**config.mk**
```make
export PLATFORM = ihp-sg13g2
export DESIGN_NAME = obstacle_spawner
export DESIGN_NICKNAME = d
export VERILOG_FILES = /design/src/rtl/car_racer_pkg.sv /design/src/rtl/frame_gap_counter.sv /design/src/rtl/obstacle_spawner.sv
export SDC_FILE = /design/constraint.sdc
export NUM_CORES = 1
export LEC_CHECK = 0
export ABC_CLOCK_PERIOD_IN_PS = 1000
export BUFFER_PORTS_ARGS = -buffer_cell sg13g2_buf_2
export CORE_ASPECT_RATIO = 0.8
export CORE_MARGIN = 22
export CORE_UTILIZATION = 36
export DETAILED_ROUTE_END_ITERATION = 8
export PLACE_DENSITY = 0.69
export SETUP_SLACK_MARGIN = 0.3
export SYNTH_ARGS = -nofsm -noshare
export SYNTH_HDL_FRONTEND = slang
export SYNTH_HIERARCHICAL = 1
export SYNTH_SLANG_ARGS = --single-unit
export TNS_END_PERCENT = 100
```
**constraint.sdc**
```tcl
create_clock -name clock -period 1 [get_ports clock]
set_input_delay 0.1 -clock clock [delete_from_list [all_inputs] [get_ports clock]]
set_output_delay 0.1 -clock clock [all_outputs]
set_load 0.005 [all_outputs]
```
**src/rtl/car_racer_pkg.sv**
```systemverilog
// Shared types and constants for the car racer obstacle path.
package car_racer_pkg;

   localparam int LANES_DEFAULT = 3;
   localparam int GAP_W         = 5;

   typedef enum logic [1:0] {
      IDLE,
      GAP,
      SAMPLE,
      OFFER
   } state_t;

   typedef logic [1:0] lane_t;

   localparam lane_t LANE_NONE = 2'd3;

   // Folds an out-of-range lane onto lane 1, then steps past the previous lane.
   function automatic lane_t map_lane(input lane_t raw, input lane_t prev, input int lanes);
      lane_t last;
      lane_t lane;
      last = lane_t'(lanes - 1);
      lane = (raw > last) ? lane_t'(1) : raw;
      if (lane == prev) begin
         lane = (lane == last) ? lane_t'(0) : lane + lane_t'(1);
      end
      return lane;
   endfunction

endpackage

```
**src/rtl/frame_gap_counter.sv**
```systemverilog
// Frame gap counter: loadable, decrements on a qualified tick, saturates at zero.
module frame_gap_counter
   import car_racer_pkg::*;
(
   input  logic             clock,
   input  logic             reset,
   input  logic             load,
   input  logic [GAP_W-1:0] load_value,
   input  logic             tick,
   output logic             zero
);

   logic [GAP_W-1:0] count;

   // NOTE: registered state uses non-blocking assignments so every flop samples pre-edge values.
   always_ff @(posedge clock) begin
      if (reset) begin
         count <= '0;
      end else if (load) begin
         count <= load_value;
      end else if (tick && (count != '0)) begin
         count <= count - 1'b1;
      end
   end

   assign zero = (count == '0);

endmodule

```
**src/rtl/obstacle_spawner.sv**
```systemverilog
// Turns LFSR words into obstacle spawn requests with a randomized frame gap
// and no back-to-back spawns in the same lane.
module obstacle_spawner
   import car_racer_pkg::*;
#(
   parameter int N       = 7,
   parameter int LANES   = LANES_DEFAULT,
   parameter int MIN_GAP = 8
) (
   input  logic         clock,
   input  logic         reset,
   input  logic         enable,
   input  logic         frame_tick,
   input  logic [N-1:0] rand_num,
   output logic         spawn_valid,
   input  logic         spawn_ready,
   output logic [1:0]   spawn_lane,
   output logic [1:0]   spawn_speed,
   output logic [7:0]   spawn_count
);

   localparam logic [GAP_W-1:0] MIN_GAP_W = GAP_W'(MIN_GAP);

   state_t           state;
   lane_t            prev_lane;
   logic [GAP_W-1:0] next_gap;
   logic             accept;
   logic             gap_load;
   logic             gap_tick;
   logic             gap_zero;
   logic [GAP_W-1:0] gap_value;

   // A falling enable suppresses the handshake in the same cycle.
   assign accept    = enable && (state == OFFER) && spawn_valid && spawn_ready;
   assign gap_load  = enable && ((state == IDLE) || accept);
   assign gap_value = (state == IDLE) ? MIN_GAP_W : next_gap;
   assign gap_tick  = enable && (state == GAP) && frame_tick;

   frame_gap_counter u_gap (
      .clock      (clock),
      .reset      (reset),
      .load       (gap_load),
      .load_value (gap_value),
      .tick       (gap_tick),
      .zero       (gap_zero)
   );

   always_ff @(posedge clock) begin
      if (reset) begin
         state       <= IDLE;
         spawn_valid <= 1'b0;
         spawn_lane  <= '0;
         spawn_speed <= '0;
         spawn_count <= '0;
         prev_lane   <= LANE_NONE;
         next_gap    <= '0;
      end else if (!enable) begin
         state       <= IDLE;
         spawn_valid <= 1'b0;
      end else begin
         case (state)
            IDLE: state <= GAP;
            GAP: begin
               if (frame_tick && gap_zero) begin
                  state <= SAMPLE;
               end
            end
            SAMPLE: begin
               spawn_lane  <= map_lane(rand_num[1:0], prev_lane, LANES);
               spawn_speed <= rand_num[3:2];
               next_gap    <= MIN_GAP_W + GAP_W'(rand_num[6:4]);
               spawn_valid <= 1'b1;
               state       <= OFFER;
            end
            OFFER: begin
               if (accept) begin
                  prev_lane   <= spawn_lane;
                  spawn_count <= spawn_count + 8'd1;
                  spawn_valid <= 1'b0;
                  state       <= GAP;
               end
            end
            default: state <= IDLE;
         endcase
      end
   end

   generate
      if (N > 7) begin : g_wide
         logic unused_high;
         assign unused_high = ^rand_num[N-1:7];
      end
   endgenerate

endmodule

```
# After elaboration in Yosys (flattened, before gate mapping)
# Cells that the tools add are included.
op_classes:
  n_addsub: 4
  magnitude_cmp: 1
  n_eq_ne: 7
  n_mux: 11
  n_bitwise: 1
  n_reduce_logical: 19
op_table:
  columns: ["op", "count"]
  rows:
  - ["5-bit 2-to-1 mux", 3]
  - ["2-bit 2-to-1 mux", 5]
  - ["8-bit by 1-bit adder with 8-bit output (second input constant)", 1]
  - ["1-bit logical AND", 8]
  - ["2-bit one-hot mux with 4 select lines", 1]
  - ["2-bit equality test (second input constant)", 3]
  - ["2-bit AND reduction", 3]
  - ["4-bit by 3-bit adder with 5-bit output (first input constant)", 1]
  - ["5-bit logical NOT", 1]
  - ["5-bit nonzero test", 1]
  - ["5-bit by 1-bit subtractor with 5-bit output (second input constant)", 1]
  - ["2-bit nonzero test", 2]
  - ["3-bit AND reduction", 1]
  - ["2-bit by 1-bit adder with 2-bit output (second input constant)", 1]
  - ["2-bit by 1-bit equality test with 1-bit output (second input constant)", 1]
  - ["2-bit equality test", 1]
  - ["2-bit > comparator (second input constant)", 1]
  - ["2-bit logical NOT", 1]
  - ["2-bit by 1-bit inequality test with 1-bit output (second input constant)", 1]
  - ["2-bit inequality test (second input constant)", 1]
  - ["1-bit one-hot mux with 2 select lines", 1]
  - ["2-bit OR reduction", 1]
  - ["1-bit logical OR", 1]
  - ["1-bit 2-to-1 mux", 1]
  - ["1-bit inverter", 1]
word_totals:
  register_bits: 27
  in_bits: 12
  out_inout_bits: 13
  word_cells: 51

# Longest topological paths before layout
logic_depth:
  ltp_word: 7
  ltp_mapped: 7
  mapped_depth_nobuf: 7

# Hierarchy
# Netlist, hierarchy kept.
by_module_without_submodules:
  columns: ["module", "n_inst", "cells_each", "area_each_um2", "seq_area_each_um2"]
  rows:
  - ["obstacle_spawner", 1, 112, 1879.7, 1028.8]
  - ["frame_gap_counter", 1, 37, 562.4, 244.9]

# Least setup slack after synthesis
# OpenSTA, ideal clock, no wires.
synth_path:
  path_kind: "register to register"
  from: "register state[1]"
  to: "register u_gap.count[3]"
  setup_ns: 0.122
  arrival_ns: 0.844
  required_ns: 0.878
  setup_slack_ns: 0.034
  stages_incl_launch_ff: 8
  path_buffers: 0
  synth_period_minus_slack_ns: 0.966
  cell_sequence: "dfrbpq_1 > inv_1 > and3_1 > and2_1 > nand2b_2 > nor3_2 > mux2_1 > a21oi_2"
synth_between:
  word_cells_on_any_way: 14
  classes_between: "eq/ne: 2; mux: 2; reduce/logical: 10"
synth_lines:
  columns: ["item", "line_no", "rtl"]
  rows:
  - ["start: declaration", "obstacle_spawner.sv:24", "state_t state;"]
  - ["start signal: assignment", "obstacle_spawner.sv:50", "state <= IDLE;"]
  - ["start signal: assignment", "obstacle_spawner.sv:58", "state <= IDLE;"]
  - ["start signal: assignment", "obstacle_spawner.sv:62", "IDLE: state <= GAP;"]
  - ["2-bit by 1-bit equality test with 1-bit output", "obstacle_spawner.sv:37", "assign gap_tick = enable && (state == GAP) && frame_tick;"]
  - ["1-bit logical AND (2 in series)", "obstacle_spawner.sv:37", null]
  - ["via gap_tick", "obstacle_spawner.sv:29", "logic gap_tick;"]
  - ["1-bit logical AND", "frame_gap_counter.sv:21", "end else if (tick && (count != '0)) begin"]
  - ["2-bit nonzero test (no source line)", null, null]
  - ["end signal: assignment", "frame_gap_counter.sv:20", "count <= load_value;"]
  - ["end signal: assignment", "frame_gap_counter.sv:22", "count <= count - 1'b1;"]
  - ["end: declaration", "frame_gap_counter.sv:13", "logic [GAP_W-1:0] count;"]
# The timed path passes the listed nets, and every way through them passes these cells.
# A chain may end at the register's enable or synchronous reset.

# Worst setup path in the final report
layout_path:
  from: "register state[1]"
  to: "register u_gap.count[0]"
# Same word-level chain as after synthesis.

==> summary.txt <==
Logic synthesis
  • Post-synthesis cell area: 2440 um^2
  • Synth Instances: 149
  • Top post-synthesis cells by area: dfrbpq_1, nand2_1, a21oi_1
  • Synth Register Bits: 26
  • Mean post-synth cell area: 16.4 um^2
  • Post-synth top area cell: dfrbpq_1
  • Ys Warns: 4
  • Post-synth top area share: 0.522
  • Number of library cell types mapped by synthesis: 32
  • Post-synthesis sequential area ratio: 0.522

Routing
  • DR WL/cell: 20.5 um
  • Vias/cell: 5.27
  • Starting DRT DRC Count: 52
  • Vias post-DR: 1291
  • Metal3 Wirelength: 2150 um
  • WL Metal2: 2630 um
  • Routed wire length: 5010 um
  • DRC: 0
  • Drt pass-1 iters: 4
  • WL Metal4: 234 um
  • DRT antenna net count: 0

Worst hold path
  • Worst hold path type: in2reg

Global routing
  • Routing usage on Metal2: 0.108
  • First-pass GRT wire length: 7780 um
  • Grt peak-use layer: Metal2
  • Grt total ovfl: 0
  • Initial antenna violation count: 0
  • Routing usage on Metal4: 0.00205
  • Metal3 GRT Util: 0.0719
  • Vias in the first global route: 1321
  • Largest net degree at the start of global routing: 9
  • Total Routing Usage GR: 0.0445

Cells and area
  • Commonest non-fill, non-tap cell in the layout: buf_2
  • Fraction of layout cells with a size suffix above 1: 0.306
  • Most frequent cells in the layout: buf_2, buf_1, tiehi, dfrbpq_1, inv_1
  • Final instance area: 3390 um^2
  • # diodes: 0
  • Net count, final: 256
  • Fin util: 0.515
  • Synth-to-Final Area Change: 38.9%

Floorplanning
  • Core area: 6580 um^2
  • IO Pins: 25
  • Chip height: 118 um
  • Die ar.: 16000 um^2
  • Initial core utilization: 0.371
  • Row count: 19
  • Die span in x: 136 um
  • Tapcell Cnt: 0

Timing
  • Final hold violations: 0
  • Slew @ Worst Pin: 0.197 ns
  • Max_slew headroom: 0.921
  • Worst Skew: 0.00396 ns
  • Unrepaired setup endpoints after global routing: true
  • Max-fanout violation count: 0
  • Final cycle utilization of the critical path: 1.04
  • Highest Clock Rate: 963 MHz
  • Final Setup Violations: 7
  • Min cycle time layout: 1.04 ns
  • Hold slack: 0.0700 ns
  • Fin worst setup slack: -0.0382 ns
  • Final max-slew violation count: 0

Power
  • P_sw: 0.327 mW
  • Seq pwr share: 0.711
  • Worst IR Drop VDD: 4.23 mV
  • Clock Power Share: 0.220
  • Internal power: 1.67 mW
  • Comb pwr share: 0.069
  • PwrDens: 590 nW/um^2
  • Sw Share: 0.164
  • P_leak: 212 nW
  • Overall power: 2.00 mW

Setup path
  • Crit end category: flop
  • Largest stage delay, worst path: 0.21 ns
  • Slowest-stage cell, CP: dfrbpq_2
  • WS Path Type: reg2reg
  • CP arrival: 1.10 ns
  • Crit start category: flop
  • Crit path required time: 1.06 ns
  • CP cell instances: inv_2 -> and3_1 -> and2_1 -> nand2b_2 -> buf_2 -> or2_2 -> a221oi_1
  • Crit Path Max Fanout: 4

Clocking
  • Reg clk slew, reported paths: 0.05 ns
  • CTS Buf Count: 5
  • Clock Path Buffers: 2
  • H-tree levels: 2
  • TritonCTS clock tree: built
  • Root Driver: buf_4
  • Skew-Pair Late Insertion Delay: 0.20 ns
  • Clk sink count: 26

Placed design
  • DP Area: 2930 um^2
  • Dpl ws: -0.00798 ns
  • Post-DP HPWL: 3440 um
  • Final GP Congestion: 0.496
  • PortBufs: 24

Job
  • Total of max-cap violations: 0

Run status
  • Failing checks: negative setup slack
  • Status: finished, violations left
## cell usage after synthesis
library cell	instances
or4_1	1
nor2b_1	6
nand3_1	4
a21oi_2	1
mux2_1	4
a21oi_1	13
nor3_2	1
dfrbpq_1	26
nor4_1	1
nor2_2	1
nor4_2	1
nor3_1	4
nand4_1	3
or2_2	1
xnor2_1	5
a221oi_1	4
xor2_1	3
and3_1	1
o21ai_1	6
buf_8	1
and4_1	1
nand2b_2	1
and2_1	2
buf_1	3
nor2_1	13
a22oi_1	1
inv_1	15
nand2b_1	2
tiehi	2
tielo	1
or2_1	3
nand2_1	18
## worst max-delay path, delay by kind of cell, from the launching register on
| family | cells | cell delay, ns |
|---|---|---|
| AND/OR/NAND/NOR | 4 | 0.44 |
| flip-flops | 1 | 0.21 |
| buffers and inverters | 2 | 0.14 |
| AO/OA/AOI/OAI | 1 | 0.12 |
## logic make-up (layout without fill, tap and decap cells)
logic type | after synthesis | count (layout) | synth area share
xor gates and xnor gates | 8 | 8 | 0.0475
and+or+nand+nor | 64 | 64 | 0.236
muxes | 4 | 4 | 0.0297
other | 3 | 27 | 0.00892
AOI/OAI and AO/OA | 25 | 25 | 0.105
buffers and inverters | 19 | 91 | 0.0520
DFF | 26 | 26 | 0.522
## routing by layer
layer | share of wire | vias up
Metal1 | - | 680
Metal2 | 0.53 | 557
Metal3 | 0.43 | 54
Metal4 | 0.047 | 0
Metal5 | 0 | -
## what timing repair did
item                                   in CTS  in global routing
setup buffers                              18                 10
endpoints found under the hold margin       0                  0
pin swaps                                  15                  6
setup endpoints to repair                  26                 28
gates resized for setup                    20                 11
hold buffers                                0                  0
## state kept, by name (all words and copies together) (netlist names)
signal	flops
spawn_speed	2
state	2
prev_lane	2
spawn_count	8
u_gap/count	5
next_gap	4
spawn_lane	2
spawn_valid	1
## power groups by stage
| stage | combinational (mW) | clock [mW] | sequential (mW) |
|---|---|---|---|
| 2_1_floorplan | 0.0715 | 0 | 1.44 |
| 3_3_place_gp | 0.111 | 0 | 1.44 |
| 3_5_place_dp | 0.112 | 0 | 1.44 |
| 4_1_cts | 0.127 | 0.450 | 1.42 |
| 5_1_grt | 0.151 | 0.490 | 1.42 |
| 6_report | 0.139 | 0.440 | 1.42 |
## through the flow
stage | std cells | TNS, ns
3_5_place_dp | 209 | -0.00798
4_1_cts | 235 | 0
6_report | 245 | -0.117
2_1_floorplan | 173 | 0
5_1_grt | 245 | -0.861
3_3_place_gp | 209 | 0
## final cells by class
type / instances / area (um^2)
Multi-Input combinational cell: 101 / 1120
Clock buffer: 6 / 79.8
Clock inverter: 2 / 10.9
Inverter: 15 / 85.3
Fill cell: 391 / 3190
Sequential cell: 26 / 1280
Tie cell: 27 / 196
Timing Repair Buffer: 68 / 619
## path summary, 6_finish.rpt
kind                from        endpoint  slack (ns)  cells after the start
max             state[1]  u_gap/count[0]       -0.04                      7
min          rand_num[2]  spawn_speed[0]        0.07                      3
max reg2reg     state[1]  u_gap/count[0]       -0.04                      7
min reg2reg  next_gap[0]     next_gap[0]        0.30                      2
Note: power is estimated with default switching activity, not from simulation.
